`src/rtl/spi_pkg.sv`:
```
// rtl/spi_pkg.sv - shared SPI state encoding and defaults
package spi_pkg;

    typedef enum logic [2:0] {
        IDLE  = 3'd0,
        SETUP = 3'd1,
        HIGH  = 3'd2,
        LOW   = 3'd3,
        HOLD  = 3'd4
    } spi_state_t;

    localparam int DATA_W_DEF  = 8;
    localparam int CLK_DIV_DEF = 4;

    // Slice to the select width in use; every select deasserted.
    localparam logic [31:0] SS_IDLE = '1;

endpackage

```
`src/rtl/spi_clk_div.sv`:
```
// rtl/spi_clk_div.sv - half-period tick generator for the SPI master
module spi_clk_div
    import spi_pkg::*;
#(
    parameter int CLK_DIV = CLK_DIV_DEF
) (
    input  logic clk,
    input  logic rst,
    input  logic enable,
    output logic tick
);

    localparam int CNT_W = $clog2(CLK_DIV) + 1;
    localparam logic [CNT_W-1:0] CNT_LAST = CNT_W'(CLK_DIV - 1);

    logic [CNT_W-1:0] cnt;

    always_ff @(posedge clk) begin
        if (rst || !enable) begin
            cnt <= '0;
        end else if (cnt == CNT_LAST) begin
            cnt <= '0;
        end else begin
            cnt <= cnt + CNT_W'(1);
        end
    end

    assign tick = enable && (cnt == CNT_LAST);

endmodule

```
`src/rtl/spi_master.sv`:
```
// rtl/spi_master.sv - single-transfer mode 0 SPI initiator
module spi_master
    import spi_pkg::*;
#(
    parameter int DATA_W  = DATA_W_DEF,
    parameter int CLK_DIV = CLK_DIV_DEF,
    parameter int NUM_SS  = 2,
    parameter int SEL_W   = (NUM_SS > 1) ? $clog2(NUM_SS) : 1
) (
    input  logic              clk,
    input  logic              rst,
    input  logic              start,
    input  logic [SEL_W-1:0]  ss_sel,
    input  logic [DATA_W-1:0] tx_data,
    output logic [DATA_W-1:0] rx_data,
    output logic              busy,
    output logic              done,
    output logic              sck,
    output logic              mosi,
    input  logic              miso,
    output logic [NUM_SS-1:0] ss_n
);

    localparam int BIT_W = (DATA_W > 1) ? $clog2(DATA_W) : 1;

    spi_state_t        state;
    spi_state_t        state_next;
    logic              tick;
    logic [DATA_W-1:0] tx_sr;
    logic [DATA_W-1:0] rx_sr;
    logic [BIT_W-1:0]  bit_cnt;
    logic              first_high;

    // Out-of-range selects decode to all-ones so the transfer runs unseen.
    function automatic logic [NUM_SS-1:0] ss_decode(input logic [SEL_W-1:0] sel);
        logic [NUM_SS-1:0] v;
        v = SS_IDLE[NUM_SS-1:0];
        for (int i = 0; i < NUM_SS; i++) begin
            if (sel == SEL_W'(i)) begin
                v[i] = 1'b0;
            end
        end
        return v;
    endfunction

    spi_clk_div #(
        .CLK_DIV (CLK_DIV)
    ) u_clk_div (
        .clk    (clk),
        .rst    (rst),
        .enable (state != IDLE),
        .tick   (tick)
    );

    always_ff @(posedge clk) begin
        if (rst) begin
            state <= IDLE;
        end else begin
            state <= state_next;
        end
    end

    always_comb begin
        state_next = state;
        case (state)
            IDLE:    if (start) state_next = SETUP;
            SETUP:   if (tick)  state_next = HIGH;
            HIGH:    if (tick)  state_next = (bit_cnt == '0) ? HOLD : LOW;
            LOW:     if (tick)  state_next = HIGH;
            HOLD:    if (tick)  state_next = IDLE;
            default:            state_next = IDLE;
        endcase
    end

    always_ff @(posedge clk) begin
        if (rst) begin
            sck        <= 1'b0;
            tx_sr      <= '0;
            rx_sr      <= '0;
            bit_cnt    <= '0;
            first_high <= 1'b0;
            ss_n       <= SS_IDLE[NUM_SS-1:0];
            done       <= 1'b0;
            rx_data    <= '0;
        end else begin
            done       <= 1'b0;
            sck        <= (state_next == HIGH);
            first_high <= (state != HIGH) && (state_next == HIGH);

            if (state == IDLE && start) begin
                tx_sr   <= tx_data;
                bit_cnt <= BIT_W'(DATA_W - 1);
                ss_n    <= ss_decode(ss_sel);
            end

            // miso is captured once per bit, at the end of the first high cycle.
            if (state == HIGH && first_high) begin
                rx_sr <= {rx_sr[DATA_W-2:0], miso};
            end

            if (state == HIGH && tick && bit_cnt != '0) begin
                tx_sr   <= tx_sr << 1;
                bit_cnt <= bit_cnt - BIT_W'(1);
            end

            if (state == HOLD && tick) begin
                tx_sr   <= '0;
                ss_n    <= SS_IDLE[NUM_SS-1:0];
                done    <= 1'b1;
                rx_data <= rx_sr;
            end
        end
    end

    // mosi is the shift register MSB, so it only moves on LOW entry.
    assign mosi = tx_sr[DATA_W-1];
    assign busy = (state != IDLE);

endmodule

```
`config.mk`:
```
export PLATFORM = asap7
export DESIGN_NAME = spi_master
export DESIGN_NICKNAME = d
export VERILOG_FILES = /design/src/rtl/spi_pkg.sv /design/src/rtl/spi_clk_div.sv /design/src/rtl/spi_master.sv
export SDC_FILE = /design/constraint.sdc
export NUM_CORES = 1
export LEC_CHECK = 0
export ABC_CLOCK_PERIOD_IN_PS = 550
export BUFFER_PORTS_ARGS = -buffer_cell BUFx2_ASAP7_75t_R
export CAP_MARGIN = 20
export CORE_MARGIN = 1.2
export CORE_UTILIZATION = 25
export CORNER = TC
export CTS_CLUSTER_DIAMETER = 20
export DETAILED_ROUTE_END_ITERATION = 7
export PLACE_DENSITY = 0.43
export SLEW_MARGIN = 20
export SYNTH_ARGS = -nofsm -noshare
export SYNTH_HDL_FRONTEND = slang
export SYNTH_HIERARCHICAL = 1
export SYNTH_MINIMUM_KEEP_SIZE = 0
export SYNTH_SLANG_ARGS = --single-unit
```
`constraint.sdc`:
```
# times in ps, capacitances in fF
create_clock -name clk -period 550 [get_ports clk]
set_clock_uncertainty 10 [all_clocks]
set_input_delay 82.5 -clock clk [delete_from_list [all_inputs] [get_ports clk]]
set_output_delay 82.5 -clock clk [all_outputs]
set_load 3 [all_outputs]
```
Yosys cells after proc, flatten, opt, wreduce, memory -nomap -nowiden
Index checks and enable logic that the tools add are counted.
Widths: inputs -> output; s select.
- register bits after elaboration: 38
- bits in latches: 0
- memory bits (writable): 0
- memory bits (read-only): 0
- memories: 0
- add/subtract/negate cells: 2
- multipliers: 0
- divide/modulo/power cells: 0
- magnitude comparators: 0
- eq/ne operators: 7
- shift-type cells: 0
- multiplexer cells: 13
- bitwise operators: 0
- reduce and logical (&&, ||, !) cells: 18
- operators with widths (cell ; count):
    $mux 3 ; 7
    $mux 8 ; 2
    $eq 3x2->1 const B ; 4
    $pmux 3 s4 ; 1
    $logic_and 1x1->1 ; 7
    $logic_not 3->1 ; 2
    $reduce_bool 3->1 ; 2
    $reduce_or 2->1 ; 3
    $add 3x1->3 const B ; 1
    $eq 3x1->1 const B ; 1
    $eq 3x3->1 const B ; 1
    $mux 1 ; 3
    $ne 3x2->1 const B ; 1
    $reduce_or 3->1 ; 1
    $sub 3x1->3 const B ; 1
    $reduce_bool 2->1 ; 1
    $logic_not 1->1 ; 1
    $logic_or 1x1->1 ; 1

Logic depth before layout (Yosys ltp)
Gate-level depths: netlist of the first run.
- depth in word-level cells: 6
- mapped depth: 12
- mapped depth without buffers: 8

Cells and area by module
Netlist of the first run, hierarchy kept.
- by module, submodules not included (module ; times used ; cells an instance ; area an instance (um^2)):
    spi_master ; 1 ; 159 ; 21.506
    spi_clk_div ; 1 ; 12 ; 1.691

Worst setup path before layout of the first run
OpenSTA, ideal clock, no wires.
- kind: register -> register
- start point: reg state[2]
- end point: reg rx_data[5]
- arrival time: 310.6 ps
- required time: 519.9 ps
- setup slack: 209.3 ps
- stages on the path, launching flop included: 12
- path buffers: 3
- period minus slack after synthesis: 340.7 ps
- cell sequence: DFFHQNx1 -> AND3x1 -> INVx1 -> NAND2x1 -> NOR2x1 -> BUFx6f -> INVx3 -> OR4x1 -> BUFx6f -> BUFx3 -> NAND2x1 -> OA211x2
- cells in the longest elaborated chain, start to end: 3
- elaborated cells on any way between the ends: 4
- classes of those cells: 1 x eq/ne; 3 x reduce/logical
- RTL lines (item ; RTL line ; source):
    start, declared ; spi_master.sv:26 ; spi_state_t state;
    start signal, assigned ; spi_master.sv:59 ; state <= state_next;
    $reduce_bool 3->1 ; -- ;
    net busy ; spi_master.sv:16 ; output logic busy,
    $logic_and 1x1->1 ; spi_clk_div.sv:28 ; assign tick = enable && (cnt == CNT_LAST);
    net tick ; spi_master.sv:28 ; logic tick;
    $logic_and 1x1->1 ; spi_master.sv:106 ; if (state == HOLD && tick) begin
    end signal, assigned ; spi_master.sv:110 ; rx_data <= rx_sr;
    end, declared ; spi_master.sv:15 ; output logic [DATA_W-1:0] rx_data,
The timed path passes the listed nets, and every way through them passes these cells.
A chain may end at the register's enable or synchronous reset.

Worst setup path after layout of the first run
- start point: reg state[0]
- end point: reg tx_sr[2]
- cells in the longest elaborated chain, start to end: 5
- elaborated cells on any way between the ends: 12
- classes of those cells: 2 x eq/ne; 1 x mux; 9 x reduce/logical
- RTL lines (item ; RTL line ; source):
    $reduce_bool 3->1 * ; spi_master.sv:51 ; .enable (state != IDLE),
    $logic_and 1x1->1 * ; spi_clk_div.sv:28 ;
    net tick ; spi_master.sv:28 ;
    $logic_and 1x1->1 (2 in a row) ; spi_master.sv:101 ; if (state == HIGH && tick && bit_cnt != '0) begin
    $mux 8 / $reduce_bool 2->1 (equally long branches) ; -- ;
    end signal, assigned ; spi_master.sv:91 ; tx_sr <= tx_data;
    end signal, assigned ; spi_master.sv:102 ; tx_sr <= tx_sr << 1;
    end, declared ; spi_master.sv:29 ; logic [DATA_W-1:0] tx_sr;
Mark *: on every way through the listed nets, which the timed path passes. The rest lies on a longest branch.

==> impl_metrics.yaml, run 1 <==
logic_synthesis:
  yosysWarningCount: 33
  synth.area.top_cells: "DFFHQNx1 48%, OA211x2 9.1%, NAND2x1 7.5%, INVx1 6.8%, AO222x2 5.3%"
  yosysSeqAreaShare_pct: 47.77
  syn_avg_cell_area_um2: 0.1357
  synth_top_area_share_pct: 47.77
  syn_inst: 171
  synthArstFlopShare_pct: 0
  synthFlopType: "DFFHQNx1"
  ys_types: 27
  netlist_area_um2: 23.20
  yosysTopAreaCell: "DFFHQNx1"
  ys_seq_elements: 38
  syn_nets: 184
clocking:
  postCtsHoldBufs: 0
  worstSkewPairLatency_ps: 56
  path_clk_slew_ps: 41
  clock_path_buffers: 2
  cts_root_buf: "BUFx2"
  cts_resized: 0
  cts_max_level: 2
  clock_sinks: 38
  cts_tree: "built"
  postCtsSetupBuffers: 0
  cts_made_buffers: 5
worst_setup_path:
  critPathLaunch: "state[0]"
  required_ps: 585
  setup.worst_path.end_class: "flop"
  rr_startpoint: "state[0]"
  r2r_setup_slack_ps: 144
  cpLargestDelayFamily: "simple AND/OR/NAND/NOR gates"
  crit_path_max_fanout: 17
  slowest_stage: "DFFHQNx1"
  cp.arrival_ps: 441
  start_kind: "flop"
  timing.critical_path.buf_inv: 2
  critPathKind: "reg2reg"
  path_cells: "AND3x1 > INVx1 > NAND2x1 > NOR2x1 > INVx3 > OR4x1 > AND4x2 > AO222x2"
  max_stage_delay_ps: 86
power:
  cellPowerDensity_mw_per_mm2: 5210
  vdd_drop_max_v: 0.001097
  p_leak_uw: 0.02297
floorplan:
  die_h_um: 12.03
  num_rows: 35
  initial_utilization_pct: 25.68
  core_um2: 90.32
  die_w_um: 12.03
  ios: 27
  dieArea_um2: 144.8
global_routing:
  grt_pass1_wl_um: 642
  grt_pass1_vias: 1325
  grtUsageTotal_pct: 3.507
  overflow: 0
  grt_max_degree: 25
timing:
  slew_violations: 0
  setup_tns_ps: 0
  hold_viol: 0
  tightest_slew_ps: 142.2
  relSlewSlack_pct: 55.55
  layout_min_cycle_time_ps: 406.2
  worst_slack_ps: 143.8
  max_freq_mhz: 2462
  fin_crit_sh_pct: 73.85
  rsz0062_at_grt: "false"
  setup_violations: 0
finish:
  area_delta_synth_final_pct: 15.40
  final_util_pct: 29.64
  drive_above_1_share_pct: 36.73
  design_area_um2: 26.77
  n_antenna_cell: 0
  nNetsFinal: 208
drt:
  wl_m2_um: 196
  drtIter0Drc: 29
  highest_layer: "M5"
  dr.pass1.iters: 3
  wl_m4_um: 38
  wl_um: 409
  via_count: 1493
  drc: 0
  antenna_left: 0
  m3_length_um: 164
  via_per_inst: 5.613
  detail_route.wl_per_cell_um: 1.538
place:
  dp_hpwl_um: 287.4
  gp_congestion: 0.5093
  place_ws_ps: 145.6
  dpl_cell_area_um2: 26.16
  port-buffer-count: 26
status:
  status: "complete, no violations"
hold_path:
  worstHoldStart: "tx_data[5]"
  hold_class: "in2reg"
flow_run:
  cap_violations: 0
cells by family after synthesis:
family          after synthesis  synth area share (%)
simple gates                 51                 20.74
buf+inv                      47                 11.57
flops                        38                 47.77
compound gates               34                 19.17
xor+xnor                      1                0.7542
routing by layer:
metal / up-vias / GRT usage [%]
M7: - / 0
M6: 0 / 0
M5: 0 / 1.282
M4: 12 / 1.812
M3: 67 / 5.469
M2: 787 / 8.809
M1: 627 / -
power breakdown:
group	internal, µW	switching (µW)	total [µW]
Combinational	5.68	6.47	12.2
Sequential	83.8	1.73	85.5
Clock	12.0	29.8	41.8
layout make-up:
class	count	area, µm²
Timing Repair Buffer	26	1.895
Sequential cell	38	11.08
Tap cell	70	2.041
Fill cell	441	63.55
Inverter	38	1.706
Clock inverter	3	0.2479
Clock buffer	5	0.3645
Multi-Input combinational cell	86	9.433
stage by stage:
stage / hold WS [ps] / std cells / total power [µW]
detailed placement: 52.29 / 258 / 101.4
global route: 31.00 / 266 / 144.8
floorplan: 50.03 / 171 / 98.78
CTS: 34.42 / 266 / 141.4
finish: 35.83 / 266 / 139.5
global placement: 52.21 / 258 / 101.6
final timing paths:
kind,end,depth (start not counted)
worst max-delay path,tx_sr[2],8
worst min-delay path,tx_sr[5],2
worst max register to register,tx_sr[2],8
worst min register to register,bit_cnt[2],1
layout by cell type, fill, tap and decap left out:
cell type	n
OR2x2	2
OR3x1	3
AOI21x1	2
INVx2	1
AO21x1	1
AND4x1	5
DFFHQNx1	38
AO222x2	7
AO221x1	1
AND5x1	2
BUFx2	31
AND3x1	6
INVx5	1
INVx3	3
OR4x1	3
NOR2x1	3
OA21x2	3
NAND2x1	20
AND2x2	2
AND4x2	3
INVx1	36
XOR2x1	1
NOR3x1	1
OA211x2	18
AOI211x1	2
AND3x2	1
flip-flops by register name, summed over array words and instances, names as in the netlist:
register and flops:
rx_sr 8, ss_n 2, u_clk_div/cnt 3, state 3
rx_data 8, tx_sr 8, bit_cnt 3, first_high 1
done 1, sck 1
synth_stat cells, types with 3 or more instances:
cell,n
OA211x2,18
BUFx6f,4
OR4x1,3
OR3x1,3
BUFx2,3
AO222x2,7
NOR2x1,3
AND3x1,6
AND4x1,5
AND4x2,3
OA21x2,3
INVx1,36
DFFHQNx1,38
NAND2x1,20
Power figures use the tool's default switching activity.
==> inputs of run 2 (changes only) <==
- ABC_CLOCK_PERIOD_IN_PS: 550 -> 390
- clock period: 550 -> 390 ps (I/O delays scaled with it)
==> impl_metrics.yaml, run 2 (synthesis results as in run 1) <==
finish:
  nNetsFinal: 214
  final_cell_mix: "38 x DFFHQNx1, 36 x INVx1, 31 x BUFx2"
  drive_above_1_share_pct: 38.61
  finalNonFillerCells: 272
  top_regs: "rx_data: 8 flops, rx_sr: 8 flops, tx_sr: 8 flops"
  final_common_cell: "DFFHQNx1"
  final_util_pct: 30.48
  n_antenna_cell: 0
  area_delta_synth_final_pct: 18.67
worst_setup_path:
  setup.worst_path.end_class: "flop"
  cp.arrival_ps: 360
  critPathKind: "reg2reg"
  crit_path_max_fanout: 9
  required_ps: 422
  start_kind: "flop"
power:
  cellPowerDensity_mw_per_mm2: 7736
  p_leak_uw: 0.02444
  fin_total_pwr_uw: 213.0
  vdd_drop_max_v: 0.001446
floorplan:
  core_um2: 90.32
  die_w_um: 12.03
  dieArea_um2: 144.8
  die_h_um: 12.03
  initial_utilization_pct: 25.68
  ios: 27
  num_rows: 35
timing:
  layout_min_cycle_time_ps: 327.8
  hold_viol: 0
  setup_violations: 0
  worst_slack_ps: 62.20
  tightest_slew_ps: 134.4
  rsz0062_at_grt: "false"
  fin_crit_sh_pct: 84.05
  max_freq_mhz: 3051
  relSlewSlack_pct: 58.02
  slew_violations: 0
  setup_tns_ps: 0
place:
  dp_cells: 264
  port-buffer-count: 26
  place_ws_ps: 63.65
  dp_hpwl_um: 302.2
  gp_congestion: 0.5306
clocking:
  clock_sinks: 38
  cts_tree: "built"
  postCtsHoldBufs: 0
  cts_root_buf: "BUFx2"
  cts_resized: 0
  cts_max_level: 2
  path_clk_slew_ps: 35
  postCtsSetupBuffers: 0
  worstSkewPairLatency_ps: 54
  clock_path_buffers: 2
  cts_made_buffers: 5
drt:
  drc: 0
  antenna_left: 0
  wl_um: 418
  drtIter0Drc: 39
  dr.pass1.iters: 3
  detail_route.wl_per_cell_um: 1.537
  via_count: 1519
  via_per_inst: 5.585
flow_run:
  cap_violations: 0
hold_path:
  hold_class: "in2reg"
global_routing:
  grt_pass1_vias: 1363
  grtUsageTotal_pct: 3.601
  overflow: 0
  grt_max_degree: 20
  grt_pass1_wl_um: 666
status:
  status: "complete, no violations"
run 2: through the flow:
| stage | area [µm²] | hold slack [ps] |
|---|---|---|
| 6_report | 27.53 | 16.27 |
| 5_1_grt | 27.53 | 11.07 |
| 2_1_floorplan | 23.20 | 50.03 |
| 4_1_cts | 27.53 | 13.89 |
| 3_3_place_gp | 26.68 | 52.79 |
| 3_5_place_dp | 26.68 | 52.32 |
run 2: final cells by class:
type	count	area, µm²
inverters	38	1.706
clock buffers	7	0.7727
fillers	435	62.80
well taps	70	2.041
clock inverters	1	0.07290
multi-input cells	86	9.433
flip-flops and latches	38	11.08
repair buffers	32	2.420
run 2: metal layers:
metal	vias to the layer above	GRT usage, %	part of all wire, %	routed length, µm
M1	639	-	-	-
M2	805	9.313	51	212
M3	61	5.262	38	157
M4	14	1.758	8.4	35
M5	0	1.589	3.1	13
M6	0	0	0	0
M7	-	0	0	0
run 2: worst max-delay path: stages (launching register included):
cell and delay, ps:
DFFHQNx1 60, AND3x1 32, INVx1 21, NAND2x1 17, NOR2x1 34, NAND2x1 24, OR4x1 35, AND4x2 50
AO222x2 31
run 2: power by group:
group          switching (µW)  internal (µW)  total, µW
logic                    9.84           8.50       18.4
clock network            39.0           35.5       74.5
registers                1.91            118        120
run 2: worst paths after layout:
check	startpoint	endpoint	slack, ps	cells past startpoint
hold reg to reg	bit_cnt[2]	bit_cnt[2]	51	1
hold / removal	tx_data[5]	tx_sr[5]	16	2
setup / recovery	state[1]	tx_sr[1]	62	8
setup reg to reg	state[1]	tx_sr[1]	62	8
==> inputs of run 3 (changes only) <==
- ABC_CLOCK_PERIOD_IN_PS: 390 -> 262
- PLACE_DENSITY: 0.43 -> 0.45
- clock period: 390 -> 262 ps (I/O delays scaled with it)
==> impl_metrics.yaml, run 3 (synthesis results as in run 1) <==
worst_setup_path:
  cp.depth: 8
  max_stage_delay_ps: 60
  path_cells: "AND3x1 > INVx2 > NAND2x2 > NOR2x2 > NAND2x1 > OR4x1 > AND4x2 > AO222x2"
  start_kind: "flop"
  crit_path_max_fanout: 7
  r2r_cells: 8
  timing.critical_path.buf_inv: 1
  required_ps: 293
  cpLargestDelayFamily: "simple AND/OR/NAND/NOR gates"
  slowest_stage: "DFFHQNx1"
  critPathKind: "reg2reg"
  setup.worst_path.end_class: "flop"
  cp.arrival_ps: 321
timing:
  rsz0062_at_grt: "true"
  max_freq_mhz: 3441
  hold_viol: 0
  slew_violations: 0
  fin_crit_sh_pct: 110.9
  layout_min_cycle_time_ps: 290.6
  setup_tns_ps: -366.3
  setup_violations: 19
  tightest_slew_ps: 54.35
  worst_slack_ps: -28.59
  relSlewSlack_pct: 83.02
floorplan:
  num_rows: 35
  initial_utilization_pct: 25.68
  die_h_um: 12.03
  core_um2: 90.32
  ios: 27
  die_w_um: 12.03
  dieArea_um2: 144.8
clocking:
  clock_sinks: 38
  clock_path_buffers: 2
  path_clk_slew_ps: 33
  cts_max_level: 2
  worstSkewPairLatency_ps: 52
  cts_tree: "built"
  cts_root_buf: "BUFx2"
  cts_made_buffers: 5
hold_path:
  min_path_cells: 2
  hold_class: "in2reg"
place:
  place_ws_ps: -47.17
  gp_congestion: 0.5366
  dp_hpwl_um: 300.8
  port-buffer-count: 26
finish:
  fillers: 457
  final_cell_mix: "39 x BUFx2, 38 x DFFHQNx1, 35 x INVx1"
  drive_above_1_share_pct: 46.85
  n_antenna_cell: 0
  final_common_cell: "BUFx2"
  final_util_pct: 32.61
  top_regs: "rx_data: 8 flops, rx_sr: 8 flops, tx_sr: 8 flops"
  nNetsFinal: 236
  area_delta_synth_final_pct: 26.96
drt:
  antenna_left: 0
  dr.pass1.iters: 4
  drc: 0
  drtIter0Drc: 54
  wl_um: 434
  via_count: 1550
  via_per_inst: 5.308
  detail_route.wl_per_cell_um: 1.486
flow_run:
  cap_violations: 0
power:
  p_leak_uw: 0.02757
  vdd_drop_max_v: 0.002107
  cellPowerDensity_mw_per_mm2: 9950
  fin_total_pwr_uw: 293.0
global_routing:
  overflow: 0
  grt_pass1_wl_um: 709
  grtUsageTotal_pct: 3.729
  grt_pass1_vias: 1441
  grt_max_degree: 23
status:
  violations: "negative setup slack"
  status: "finished, violations left"
==> run 3: routing by layer <==
layer  part of all wire, %  up-vias  wire length (µm)  global-route usage, %
M7                       0        -                 0                      0
M6                       0        0                 0                      0
M5                     2.5        0                11                  1.199
M4                     7.4       11                32                  1.839
M3                      40       53               174                  5.490
M2                      50      805               216                  9.976
M1                       -      681                 -                      -
==> run 3: worst paths after layout <==
check | start | to | slack, ps
max | state[0] | tx_sr[2] | -29
max reg2reg | state[0] | tx_sr[2] | -29
min reg2reg | bit_cnt[2] | bit_cnt[2] | 52
min | tx_data[2] | tx_sr[2] | 3
==> run 3: area by class of cell <==
| cell class | count | area [µm²] | share of cell area [%] |
|---|---|---|---|
| Sequential cell | 38 | 11.08 | 37.62 |
| Multi-Input combinational cell | 86 | 9.725 | 33.02 |
| Timing Repair Buffer | 54 | 4.403 | 14.95 |
| Tap cell | 70 | 2.041 | 6.931 |
| Inverter | 38 | 1.720 | 5.842 |
| Clock buffer | 6 | 0.4811 | 1.634 |
==> run 3: power by group <==
group | switching (µW) | total [µW] | leakage (µW) | internal [µW]
combinational | 17.3 | 35.9 | 0.0187 | 18.6
clock | 52.5 | 79.1 | 0.000477 | 26.6
sequential | 1.99 | 178 | 0.00839 | 176
total | 71.8 | 293 | 0.0276 | 221
==> run 3: timing repair <==
| action | in CTS | in global routing |
|---|---|---|
| setup buffers | 2 | 3 |
| setup endpoints to repair | 21 | 23 |
| resized for setup | 2 | 4 |
| pin swaps | 7 | 5 |
| hold buffers | 1 | 7 |
| gates cloned | 1 | 0 |
| endpoints found under the hold margin | 1 | 7 |
==> run 3: per-stage QoR <==
| step | std cells | hold WS, ps | area [µm²] |
|---|---|---|---|
| 2_1_floorplan | 171 | 41.32 | 23.24 |
| 3_3_place_gp | 273 | 52.37 | 27.66 |
| 3_5_place_dp | 273 | 53.21 | 27.66 |
| 4_1_cts | 283 | 0.03073 | 28.53 |
| 5_1_grt | 292 | 0.7837 | 29.45 |
| 6_report | 292 | 3.130 | 29.45 |
